[src/rtl/reg_file_pbank.sv]
// General-purpose register file: 3 async reads, 1 sync write, I2C command handshake and double-buffered PWM bank.
// Optional RF_BYPASS_EN: same-cycle write-to-read forwarding for accepted writes.
module reg_file_pbank #(
  parameter int unsigned DATA_W      = 16,
  parameter int unsigned ADDR_W      = 4,
  parameter int unsigned PWM_CH      = 8,
  parameter int unsigned PWM_BASE    = 8,
  parameter int unsigned I2C_CMD_REG = 6,
  parameter int unsigned I2C_DAT_REG = 7
) (
  input  logic                     clk,
  input  logic                     rst,
  input  logic                     write_en,
  input  logic [ADDR_W-1:0]        wr_addr,
  input  logic [DATA_W-1:0]        wr_data,
  input  logic [ADDR_W-1:0]        rd_addr_a,
  input  logic [ADDR_W-1:0]        rd_addr_b,
  input  logic [ADDR_W-1:0]        rd_addr_c,
  output logic [DATA_W-1:0]        rd_a,
  output logic [DATA_W-1:0]        rd_b,
  output logic [DATA_W-1:0]        rd_c,
  output logic                     i2c_go,
  output logic                     i2c_busy,
  input  logic                     i2c_done,
  input  logic [1:0]               i2c_sts,
  input  logic [7:0]               i2c_rx_data,
  output logic [8:0]               i2c_addr,
  output logic [7:0]               i2c_slave_addr,
  output logic [7:0]               i2c_tx_data,
  input  logic                     pwm_frame,
  output logic                     pwm_pending,
  output logic [PWM_CH*DATA_W-1:0] pwm_flat
);

  localparam int unsigned NUM_REGS = 2 ** ADDR_W;
  localparam logic [ADDR_W-1:0] CMD_A = ADDR_W'(I2C_CMD_REG);
  localparam logic [ADDR_W-1:0] DAT_A = ADDR_W'(I2C_DAT_REG);
  localparam logic [ADDR_W:0]   PWM_LO = (ADDR_W+1)'(PWM_BASE);
  localparam logic [ADDR_W:0]   PWM_HI = (ADDR_W+1)'(PWM_BASE + PWM_CH);

  localparam logic [1:0] ST_IDLE  = 2'd0;
  localparam logic [1:0] ST_ISSUE = 2'd1;
  localparam logic [1:0] ST_WAIT  = 2'd2;

  logic [DATA_W-1:0] regs   [NUM_REGS];
  logic [DATA_W-1:0] active [PWM_CH];
  logic [1:0]        state;

  logic i2c_target, wr_reject, wr_accept, wr_pwm, go_req, done_cap;

  always_comb begin
    i2c_target = (wr_addr == CMD_A) || (wr_addr == DAT_A);
    wr_reject  = write_en && i2c_target && (state != ST_IDLE);
    wr_accept  = write_en && (wr_addr != '0) && !wr_reject;
    wr_pwm     = wr_accept && ({1'b0, wr_addr} >= PWM_LO) && ({1'b0, wr_addr} < PWM_HI);
    go_req     = wr_accept && (wr_addr == CMD_A) && wr_data[15];
    done_cap   = (state == ST_WAIT) && i2c_done;
  end

  // A rejected CMD/DAT write only raises ERR; it never masks a same-cycle done capture.
  always_ff @(posedge clk) begin
    if (rst) begin
      for (int unsigned i = 0; i < NUM_REGS; i++) regs[i] <= '0;
    end else begin
      if (wr_accept) regs[wr_addr] <= wr_data;
      if (wr_reject) regs[CMD_A][11] <= 1'b1;
      if (done_cap) begin
        regs[CMD_A][10:9] <= i2c_sts;
        regs[CMD_A][15]   <= 1'b0;
        regs[DAT_A][15:8] <= i2c_rx_data;
      end
    end
  end

  always_ff @(posedge clk) begin
    if (rst) begin
      state <= ST_IDLE;
    end else begin
      case (state)
        ST_IDLE:  if (go_req) state <= ST_ISSUE;
        ST_ISSUE: state <= ST_WAIT;
        ST_WAIT:  if (i2c_done) state <= ST_IDLE;
        default:  state <= ST_IDLE;
      endcase
    end
  end

  // Commit copies the pre-edge shadow, so a coinciding write stays pending for the next frame.
  always_ff @(posedge clk) begin
    if (rst) begin
      for (int unsigned i = 0; i < PWM_CH; i++) active[i] <= '0;
      pwm_pending <= 1'b0;
    end else begin
      if (pwm_frame) begin
        for (int unsigned i = 0; i < PWM_CH; i++) active[i] <= regs[ADDR_W'(PWM_BASE + i)];
      end
      if (wr_pwm) pwm_pending <= 1'b1;
      else if (pwm_frame) pwm_pending <= 1'b0;
    end
  end

  always_comb begin
    for (int unsigned i = 0; i < PWM_CH; i++) pwm_flat[i*DATA_W +: DATA_W] = active[i];
  end

  assign i2c_go         = (state == ST_ISSUE);
  assign i2c_busy       = (state != ST_IDLE);
  assign i2c_addr       = regs[CMD_A][8:0];
  assign i2c_slave_addr = regs[DAT_A][7:0];
  assign i2c_tx_data    = regs[DAT_A][15:8];

  always_comb begin
    rd_a = (rd_addr_a == '0) ? '0 : regs[rd_addr_a];
    rd_b = (rd_addr_b == '0) ? '0 : regs[rd_addr_b];
    rd_c = (rd_addr_c == '0) ? '0 : regs[rd_addr_c];
`ifdef RF_BYPASS_EN
    if (wr_accept && (wr_addr == rd_addr_a)) rd_a = wr_data;
    if (wr_accept && (wr_addr == rd_addr_b)) rd_b = wr_data;
    if (wr_accept && (wr_addr == rd_addr_c)) rd_c = wr_data;
`endif
  end

endmodule

[config.mk]
export PLATFORM = asap7
export DESIGN_NAME = reg_file_pbank
export DESIGN_NICKNAME = d
export VERILOG_FILES = /design/src/rtl/reg_file_pbank.sv
export SDC_FILE = /design/constraint.sdc
export NUM_CORES = 1
export LEC_CHECK = 0
export BUFFER_PORTS_ARGS = -buffer_cell BUFx2_ASAP7_75t_R
export CAP_MARGIN = 40
export CORE_MARGIN = 0.5
export CORE_UTILIZATION = 65
export CORNER = WC
export CTS_CLUSTER_DIAMETER = 25
export CTS_CLUSTER_SIZE = 8
export DETAILED_ROUTE_END_ITERATION = 8
export GPL_ROUTABILITY_DRIVEN = 0
export PLACE_DENSITY_LB_ADDON = 0.15
export REMOVE_ABC_BUFFERS = 1
export SKIP_CTS_REPAIR_TIMING = 1
export SLEW_MARGIN = 20
export SYNTH_ARGS = -nofsm -noshare
export SYNTH_HDL_FRONTEND = slang
export SYNTH_SLANG_ARGS = --single-unit
[constraint.sdc]
# times in ps, capacitances in fF
create_clock -name clk -period 729 [get_ports clk]
set_input_delay 0 -clock clk [delete_from_list [all_inputs] [get_ports clk]]
set_output_delay 0 -clock clk [all_outputs]
set_load 0.5 [all_outputs]
Word level (Yosys, flattened, before mapping)
Memory sizes are Yosys's and may differ from the RTL's.
Index checks and enable logic that the tools add are counted.
{"block": "totals", "ff_bits": 3, "latch_bits": 0, "ramBits": 384, "romBits": 0, "n_memories": 2}
{"block": "classes", "addsub": 0, "multipliers": 0, "div": 0, "magnitude_cmp": 1, "n_eq_ne": 6, "shift": 0, "n_mux": 37, "n_bitwise": 12, "reduce_logical": 19}
{"name": "regs", "depth": 16, "width": 16, "read_ports": 13, "rd_ports_with_merged_regs": 0, "wr": 16, "line_no": "45", "text": "logic [DATA_W-1:0] regs [NUM_REGS];"}
{"name": "active", "depth": 8, "width": 16, "read_ports": 8, "rd_ports_with_merged_regs": 0, "wr": 8, "line_no": "46", "text": "logic [DATA_W-1:0] active [PWM_CH];"}
{"operator": "$mux W16", "count": 12}
{"operator": "$mux W1", "count": 19}
{"operator": "$reduce_or A16 Y1", "count": 1}
{"operator": "$logic_not A4 Y1", "count": 3}
{"operator": "$or A1 B1 Y1", "count": 12}
{"operator": "$eq A4 B3 Y1 const B", "count": 2}
{"operator": "$logic_and A1 B1 Y1", "count": 8}
{"operator": "$mux W8", "count": 1}
{"operator": "$mux W2", "count": 3}
{"operator": "$pmux W2 S3", "count": 1}
{"operator": "$ge A4 B4 Y1 const B", "count": 1}
{"operator": "$mux W4", "count": 1}
{"operator": "$ne A2 B2 Y1 const B", "count": 2}
{"operator": "$reduce_bool A2 Y1", "count": 2}
{"operator": "$reduce_bool A4 Y1", "count": 1}
{"operator": "$eq A2 B1 Y1 const B", "count": 1}
{"operator": "$eq A2 B2 Y1 const B", "count": 1}
{"operator": "$logic_not A2 Y1", "count": 1}
{"operator": "$reduce_and A2 Y1", "count": 1}
{"operator": "$logic_not A1 Y1", "count": 1}
{"operator": "$logic_or A1 B1 Y1", "count": 1}

Longest topological paths before layout
Gate-level depths: netlist of run 1.
{"block": "depth", "depth_word": 11, "depth_mapped": 9, "mapped_depth_nobuf": 6}

Worst setup path after synthesis of run 1
No wires, ideal clock.
{"block": "synth_path", "kind": "register to register", "from": "reg state[0]", "to": "mem regs[2][10]", "setup_ps": 28.3, "arrival_ps": 383.6, "slack_ps": 317.1, "path_stages_with_launch": 9, "n_path_buf": 2, "cell_sequence": "DFFHQNx1 -> AND2x4 -> INVx3 -> AND5x2 -> OR5x1 -> BUFx3 -> BUFx6f -> OAI21x1 -> OA21x2"}
{"item": "start, declared", "line_no": "47", "text": "logic [1:0] state;"}
{"item": "start signal, assigned", "line_no": "77", "text": "state <= ST_IDLE;"}
{"item": "start signal, assigned", "line_no": "80", "text": "ST_IDLE: if (go_req) state <= ST_ISSUE;"}
{"item": "start signal, assigned", "line_no": "81", "text": "ST_ISSUE: state <= ST_WAIT;"}
{"item": "end, declared", "line_no": "45"}

Final worst setup path of run 1
{"block": "layout_path", "from": "in rd_addr_c[2]", "to": "out rd_c[2]"}
{"block": "layout_between", "elab_chain_cells": 2}
{"item": "start, declared", "line_no": "18", "text": "input logic [ADDR_W-1:0] rd_addr_c,"}
{"item": "$mem_v2 Z16 W16 / $logic_not A4 Y1 (equally long branches)"}
{"item": "$mux W16 *", "line_no": "115", "text": "rd_c = (rd_addr_c == '0) ? '0 : regs[rd_addr_c];"}
{"item": "end, declared", "line_no": "21", "text": "output logic [DATA_W-1:0] rd_c,"}
Every way passes the cells marked *; elsewhere a longest branch is shown, timed or not.

==> results.yml, run 1 <==
outcome:
  status: "finished, final reports clean"
finish:
  drive_gt1_frac: 0.426
  multi_input_area_um2: 181
  syn2layout_area_growth_pct: 5.84
  nets: 2959
  antenna_cells: 0
  regArea_um2: 108
  design_area_um2: 360
  n_fill_cell: 2716
grt:
  overflow: 0
  grtUsageTotal: 0.188
  grt_pass1_wl_um: 13200
  grt_max_degree: 148
  grt_pass1_vias: 23200
sta:
  period_share: 0.787
  rsz0062_at_grt: "false"
  tightestPinTransition_ps: 254
  tns_ps: 0
  max_freq_ghz: 1.74
  finalCriticalPeriod_ps: 573
  finalHoldViolCount: 0
  setup_viol: 0
  slew_headroom: 0.206
  finalClockSkew_ps: 15.4
  slew_violations: 0
clock_tree:
  clock_latency_ps: 143
  clkSinkCount: 371
  path_clk_slew_ps: 15
  htreeDepth: 2
  clockRootBuffer: "BUFx8"
  cts_buffers: 52
  cts_buffer_depth: 3
  cts_tree: "done"
setup_path:
  crit_fanout: 31
  cp.required_ps: 729
  crit_top_cell: "BUFx2"
  cpMaxStageDelayCell: "INVx2"
  cpPeakStageDelay_ps: 154
  crit_chain: "BUFx2, INVx2, AND2x2, OA211x2, OR4x1, AND3x1, BUFx2"
  cp_num_buf_inv: 3
  cp-start-kind: "input port"
  endpoint_kind: "output port"
  critPathKind: "input port to output port"
  cp.arrival_ps: 573
  cpLargestDelayFamily: "buffers and inverters"
worst_hold_path:
  hp-class: "input port to flop"
synthesis:
  synth-seq-area-share: 0.318
  syn_inst: 2853
  synth_cell_types: 37
  ys_warn_count: 1
  yosysTopAreaCell: "DFFHQNx1"
  syn_avg_cell_area_um2: 0.119
  synth_top_area_share: 0.318
  ys_seq_elements: 371
  synthTopCellsByArea: "DFFHQNx1, OA211x2, NAND2x1"
  syn_area_um2: 340
detailed_routing:
  drt_wl_total_um: 9360
  wire_per_inst_um: 3.04
  first_pass_iters: 4
  ant_nets: 0
  num_vias: 27900
  drc: 0
  drt_iter0_drc: 763
  viasPerCell: 9.05
placed_design:
  placedInstanceArea_um2: 331
  dpl.hpwl_um: 5580
  numPortBuffers: 250
run:
  cap_violations: 0
die:
  chipHeight_um: 23.9
  start_util: 0.658
  die-width_um: 23.9
  die-area_um2: 570
  pin_count: 251
  core_area_um2: 517
  placementRows: 84
power_and_ir_drop:
  powerDensity_nw_per_um2: 3620
  peakVddDrop_mv: 1.69
  power.leakage_nw: 4980
-- through the flow --
step                       util  std cells  setup WS (ps)  hold WS [ps]  total power [W]
after floorplan               -       2426           -325          11.0         0.000631
after global placement    0.639       2887            181          70.9         0.000713
after detailed placement  0.640       2889            181          71.4         0.000715
after CTS                 0.672       2943            180         -80.2          0.00129
after global routing      0.696       3080            159          2.92          0.00133
final                     0.696       3080            156          7.36          0.00130
-- area by class of cell --
type / count / share of cell area
clock buffer: 54 / 0.0464
inverter: 299 / 0.0369
multi-input combinational: 1756 / 0.503
sequential: 371 / 0.301
tap: 168 / 0.0136
timing repair buffer: 432 / 0.0989
-- state kept, by name (all words and copies together), names as in the netlist --
| signal | cells |
|---|---|
| state | 2 |
| pwm_pending | 1 |
| regs | 240 |
| active | 128 |
-- cells in the mapped netlist --
library cell    n
DFFHQNx1      371
AND2x2         22
NAND2x1       442
AND5x2          2
AND2x4          1
INVx1         297
AND5x1          2
INVx2           1
AND4x1          9
NAND3x2         1
OR3x1         136
BUFx4f          6
BUFx5           1
OR2x2           2
OR5x2           2
BUFx8           2
BUFx4           9
AND3x1         38
INVx3           1
OR4x2          11
OR4x1          17
AO33x2         28
AO221x1        28
AO21x1         76
BUFx10          2
NOR2x1         42
BUFx3          35
OA21x2        241
OR5x1           2
BUFx2         335
OA211x2       433
BUFx6f         19
BUFx12f        18
AO32x1         26
OAI22x1         3
OAI21x1       190
OR3x2           2
-- cell usage in the layout, fill, tap and decap left out, types with 38 or more instances in the layout --
cell,instances
NAND2x1,442
OA211x2,433
BUFx2,383
DFFHQNx1,371
INVx1,290
OA21x2,241
OAI21x1,190
OR3x1,136
AO21x1,76
BUFx16f,55
NOR2x1,42
AND3x1,38
-- tightest hold or removal path: stages --
cell and delay, ps:
BUFx2 19, BUFx2 23, BUFx2 28, AND2x2 29, OR3x1 21, BUFx2 23
-- logic make-up (layout without fill, tap and decap cells) --
family | count (synthesis) | after routing | share of synthesized area
simple gates | 731 | 731 | 0.193
buf+inv | 726 | 785 | 0.149
compound gates | 1025 | 1025 | 0.340
flops | 371 | 371 | 0.318
-- power breakdown --
part	total [W]	switching, W	internal, W
registers	0.000512	0.0000119	0.000499
clock network	0.000583	0.000201	0.000381
logic	0.000207	0.000106	0.0000975
total	0.00130	0.000319	0.000977
-- routing by layer --
layer,GRT usage,wire (um),up-vias
M1,-,-,9876
M6,0.00171,8,0
M7,0,0,-
M2,0.441,3020,14800
M5,0.0389,331,5
M4,0.0546,1510,408
M3,0.380,4490,2781
-- path summary, 6_finish.rpt --
check / from / endpoint / slack [ps] / depth (start not counted)
hold reg to reg: regs[4][13] / regs[4][13] / 100 / 2
setup / recovery: rd_addr_c[2] / rd_c[2] / 156 / 7
hold / removal: wr_data[12] / regs[7][12] / 7 / 6
setup reg to reg: state[0] / regs[10][8] / 193 / 8
No activity file was read; power rests on OpenSTA's default activity.
==> run 2: changes to the inputs <==
- ABC_AREA: unset -> 1
- CORE_UTILIZATION: 65 -> 60
- clock period: 729 -> 574 ps (I/O delays scaled with it)
==> run 2 against run 1 <==
Compared with the run above: worst hold slack lost 5.8 ps; clock skew grew 0.81 ps; via count up 0.11%; count of clock-buffer cells in the layout did not move; die area up 8.4%; final cell count is 1.8% higher; register-to-register slack worse by 110 ps; highest routed layer unchanged.
==> results.yml, run 2 <==
outcome:
  status: "finished, final reports clean"
setup_path:
  worst-r2r-setup-slack_ps: 80
  cp.required_ps: 701
  crit_fanout: 13
  cpLargestDelayFamily: "simple AND/OR/NAND/NOR gates"
  cp.arrival_ps: 621
  cpMaxStageDelayCell: "DFFHQNx1"
  endpoint_kind: "flop"
  rr_endpoint: "regs[7][8]"
  critPathKind: "flop to flop"
  r2r-start: "state[0]"
  cpPeakStageDelay_ps: 100
  crit_chain: "NAND2x1, NAND3x2, NAND3x1, BUFx3, OA21x2, BUFx2, NAND2x1"
  cp_num_buf_inv: 2
  ff2ff_path_depth: 7
  cp-start-kind: "flop"
  crit_cells: 7
  crit_top_cell: "NAND2x1"
grt:
  grt_pass1_vias: 24100
  gr-max-usage-layer: "M2"
  grtUsageTotal: 0.193
  overflow: 0
  grt_max_degree: 130
  grtUsagem2: 0.451
  m3_usage: 0.393
  grt_pass1_wl_um: 14500
  grtUsagem4: 0.0527
sta:
  finalCriticalPeriod_ps: 494
  slew_headroom: 0.149
  max_freq_ghz: 2.03
  setup_viol: 0
  tightestPinTransition_ps: 272
  tns_ps: 0
  finalHoldViolCount: 0
  period_share: 0.860
  rsz0062_at_grt: "false"
  finalClockSkew_ps: 16.2
  slew_violations: 0
  timing.hold.ws_ps: 1.56
finish:
  final_common_cell: "OAI21x1"
  reg_top3: "regs x240, active x128, state x2"
  nets: 3004
  layout_common_cells: "OAI21x1, BUFx2, DFFHQNx1"
  syn2layout_area_growth_pct: 11.2
  drive_gt1_frac: 0.294
  regArea_um2: 108
  top_register: "regs"
  antenna_cells: 0
  multi_input_area_um2: 197
  largest_reg_flops: 240
  n_fill_cell: 2909
  final_util: 0.672
clock_tree:
  htreeDepth: 2
  clockRootBuffer: "BUFx8"
  cts_tree: "done"
  clock_latency_ps: 147
  path_clk_slew_ps: 16
  cts_buffer_depth: 3
  clkSinkCount: 371
  cts_buffers: 52
power_and_ir_drop:
  power_w: 0.00163
  power.leakage_nw: 4770
  peakVddDrop_mv: 1.73
  powerDensity_nw_per_um2: 4290
synthesis:
  synth-seq-area-share: 0.317
  syn_inst: 2715
  synth_top_area_share: 0.317
  synth_common_cells: "OAI21x1, DFFHQNx1, INVx1"
  synth_xor_area_frac: 0
  yosys.cell_count.top_type: "OAI21x1"
  yosysTopAreaCell: "DFFHQNx1"
  ys.flop_type: "DFFHQNx1"
  syn_area_um2: 341
  synth_fa_ha_area_frac: 0
  synth_async_sr_flop_share: 0
  synthTopCellsByArea: "DFFHQNx1, OAI21x1, NAND3x1"
  syn_avg_cell_area_um2: 0.126
  synthSimpleGateAreaFrac: 0.183
  synth_comb_area_leader: "compound AO/OA/AOI/OAI gates"
  ys_seq_elements: 371
  synth_cell_types: 26
  synth_compound_area_frac: 0.395
  ys_warn_count: 1
die:
  placementRows: 88
  pin_count: 251
  die-area_um2: 617
  core_area_um2: 565
  die-width_um: 24.8
  chipHeight_um: 24.8
  start_util: 0.604
worst_hold_path:
  hold_depth: 5
  hp-class: "input port to flop"
  worstHoldEndpoint: "regs[4][3]"
  min-delay-start: "wr_data[3]"
detailed_routing:
  drt_iter0_drc: 470
  drt_wl_total_um: 10200
  first_pass_iters: 7
  wl_m3_um: 4920
  drc: 0
  ant_nets: 0
  num_vias: 27900
  wire_per_inst_um: 3.26
  viasPerCell: 8.90
  routedLengthm2_um: 3290
  wl_m4_um: 1640
placed_design:
  dpl.hpwl_um: 6420
  numPortBuffers: 250
run:
  cap_violations: 0
run 2: power by group:
group	leakage (nW)	switching [W]	internal [W]
logic	3470	0.000157	0.0000886
registers	935	0.00000538	0.000618
clock network	372	0.000263	0.000489
total	4770	0.000426	0.00120
run 2: metal layers:
layer | vias to the layer above | part of all wire
M7 | - | 0
M6 | 0 | 0.00029
M5 | 4 | 0.037
M4 | 430 | 0.16
M3 | 2684 | 0.48
M2 | 15100 | 0.32
M1 | 9654 | -
run 2: area by class of cell:
cell class / instances / share of cell area
Timing Repair Buffer: 451 / 0.0934
Inverter: 364 / 0.0428
Clock inverter: 2 / 0.000769
Sequential cell: 371 / 0.285
Multi-Input combinational cell: 1717 / 0.520
Clock buffer: 54 / 0.0441
Tap cell: 176 / 0.0135
run 2: cells by family after synthesis:
| kind of cell | after synthesis |
|---|---|
| flip-flops | 371 |
| AO/OA/AOI/OAI | 1192 |
| AND/OR/NAND/NOR | 525 |
| buffers and inverters | 627 |
run 2: worst reg2reg max path: cells and delay by family, from the launching register on:
family / cells / stage delay, ps
compound gates: 1 / 52
buf+inv: 2 / 117
flops: 1 / 100
simple gates: 4 / 204
run 2: how the worst max path moves through the flow:
stage / startpoint / to / slack [ps]
5_1_grt: state[0] / regs[7][8] / 70
4_1_cts: state[0] / regs[15][10] / 102
2_1_floorplan: wr_addr[2] / regs[10][0] / -514
3_5_place_dp: state[0] / regs[15][14] / 117
6_report: state[0] / regs[7][8] / 80
3_3_place_gp: state[0] / regs[15][11] / 120
run 2: stage by stage:
stage / area [um2] / setup WS [ps] / cells
after floorplan: 321 / -514 / 2452
after global placement: 353 / 120 / 2960
after detailed placement: 353 / 117 / 2960
after CTS: 370 / 102 / 3016
after global routing: 379 / 70.3 / 3135
final: 379 / 80.4 / 3135
==> run 3: changes to the inputs <==
- CORE_ASPECT_RATIO: unset -> 1.4
==> run 3 against run 2 <==
Compared with the run above: total power decreased by 0.29%; critical endpoint is now regs[7][15]; sequential power about the same; largest cell class unchanged; worst hold slack improved by 2.9 ps; register-to-register slack got worse by 3 ps.
==> results.yml, run 3 (synthesized netlist as in run 2, its figures left out) <==
power_and_ir_drop:
  powerDensity_nw_per_um2: 4260
  power_frac_comb: 0.152
  power.leakage_nw: 4800
  p_sw_frac: 0.260
  peakVddDrop_mv: 2.84
  p_seq_frac: 0.385
  p_switching_w: 0.000422
  p_int_w: 0.00119
  pwr-share-clk: 0.462
finish:
  largest_reg_flops: 240
  antenna_cells: 0
  top_register: "regs"
  nets: 3001
  final_common_cell: "OAI21x1"
  syn2layout_area_growth_pct: 11.6
  final_cells: 3164
  reg_top3: "regs x240, active x128, state x2"
  final_util: 0.675
  layout_common_cells: "OAI21x1, BUFx2, DFFHQNx1"
  drive_gt1_frac: 0.294
sta:
  slew_headroom: 0.187
  rsz0062_at_grt: "false"
  finalClockSkew_ps: 15.4
  tns_ps: 0
  finalCriticalPeriod_ps: 497
  setup_viol: 0
  worst_slack_ps: 77.3
  timing.hold.ws_ps: 4.43
  tightestPinTransition_ps: 260
  slew_violations: 0
  period_share: 0.865
  max_freq_ghz: 2.01
  finalHoldViolCount: 0
detailed_routing:
  viasPerCell: 8.75
  first_pass_iters: 7
  wl_m3_um: 5090
  routedLengthm2_um: 3140
  drt_iter0_drc: 464
  wl_m4_um: 1470
  wire_per_inst_um: 3.20
  num_vias: 27700
  drt_wl_total_um: 10100
  drc: 0
  ant_nets: 0
setup_path:
  cp.required_ps: 697
  crit_chain: "NAND2x1, NAND3x2, NAND3x1, BUFx2, INVx1, AOI21x1, BUFx2, NAND2x1, BUFx2"
  critPathKind: "flop to flop"
  cpMaxStageDelayCell: "DFFHQNx1"
  crit_top_cell: "BUFx2"
  cpPeakStageDelay_ps: 101
  crit_fanout: 6
  cp.arrival_ps: 619
  endpoint_kind: "flop"
  cp-start-kind: "flop"
clock_tree:
  clock_latency_ps: 143
  htreeDepth: 2
  cts_buffer_depth: 3
  cts_tree: "done"
  path_clk_slew_ps: 16
  clockRootBuffer: "BUFx8"
  cts_buffers: 52
  clkSinkCount: 371
grt:
  grtUsagem4: 0.0496
  grt_pass1_wl_um: 14600
  grtUsageTotal: 0.191
  grt_max_degree: 130
  overflow: 0
  grtUsagem2: 0.423
  gr-max-usage-layer: "M2"
  grt_pass1_vias: 24200
  m3_usage: 0.406
run:
  cap_violations: 0
die:
  start_util: 0.605
  placementRows: 104
  core_area_um2: 564
  chipHeight_um: 29.2
  die-area_um2: 618
  die-width_um: 21.2
  pin_count: 251
placed_design:
  dp.cells: 2999
  numPortBuffers: 250
  dpl.hpwl_um: 6540
  place_ws_ps: 113
outcome:
  status: "finished, final reports clean"
worst_hold_path:
  hp-class: "input port to flop"
run 3: path summary, 6_finish.rpt:
path	start	slack [ps]	cells after the start	endpoint
worst max-delay path	state[0]	77	9	regs[7][15]
worst min-delay path	wr_data[11]	4	5	regs[4][11]
worst min register to register	regs[5][12]	76	1	regs[5][12]
worst max register to register	state[0]	77	9	regs[7][15]
run 3: worst max-delay path, delay by kind of cell, from the launching register on:
kind | cells | cell delay (ps)
compound gates | 1 | 21
simple gates | 4 | 189
buf+inv | 4 | 161
flops | 1 | 101
run 3: power groups by stage:
stage          Combinational (W)  Clock [W]  Sequential, W
2_1_floorplan           0.000151          0       0.000639
3_3_place_gp            0.000231          0       0.000640
3_5_place_dp            0.000233          0       0.000640
4_1_cts                 0.000234   0.000749       0.000625
5_1_grt                 0.000253   0.000773       0.000625
6_report                0.000247   0.000750       0.000625
run 3: final cells by class:
class	instances	area, um2
Clock buffer	54	16.7
Multi-Input combinational cell	1717	197
Inverter	364	16.2
Sequential cell	371	108
Tap cell	208	6.07
Clock inverter	2	0.292
Timing Repair Buffer	448	35.9
Fill cell	2964	183
run 3: metrics by stage:
stage          power [W]  instance area [um2]
5_1_grt          0.00165                  381
3_3_place_gp    0.000871                  355
6_report         0.00162                  381
4_1_cts          0.00161                  372
3_5_place_dp    0.000873                  355
2_1_floorplan   0.000790                  321
run 3: layer usage:
metal,part of all wire,vias to the layer above
M2,0.31,15000
M1,-,9648
M7,0,-
M6,0.00030,0
M5,0.042,2
M3,0.50,2568
M4,0.15,438
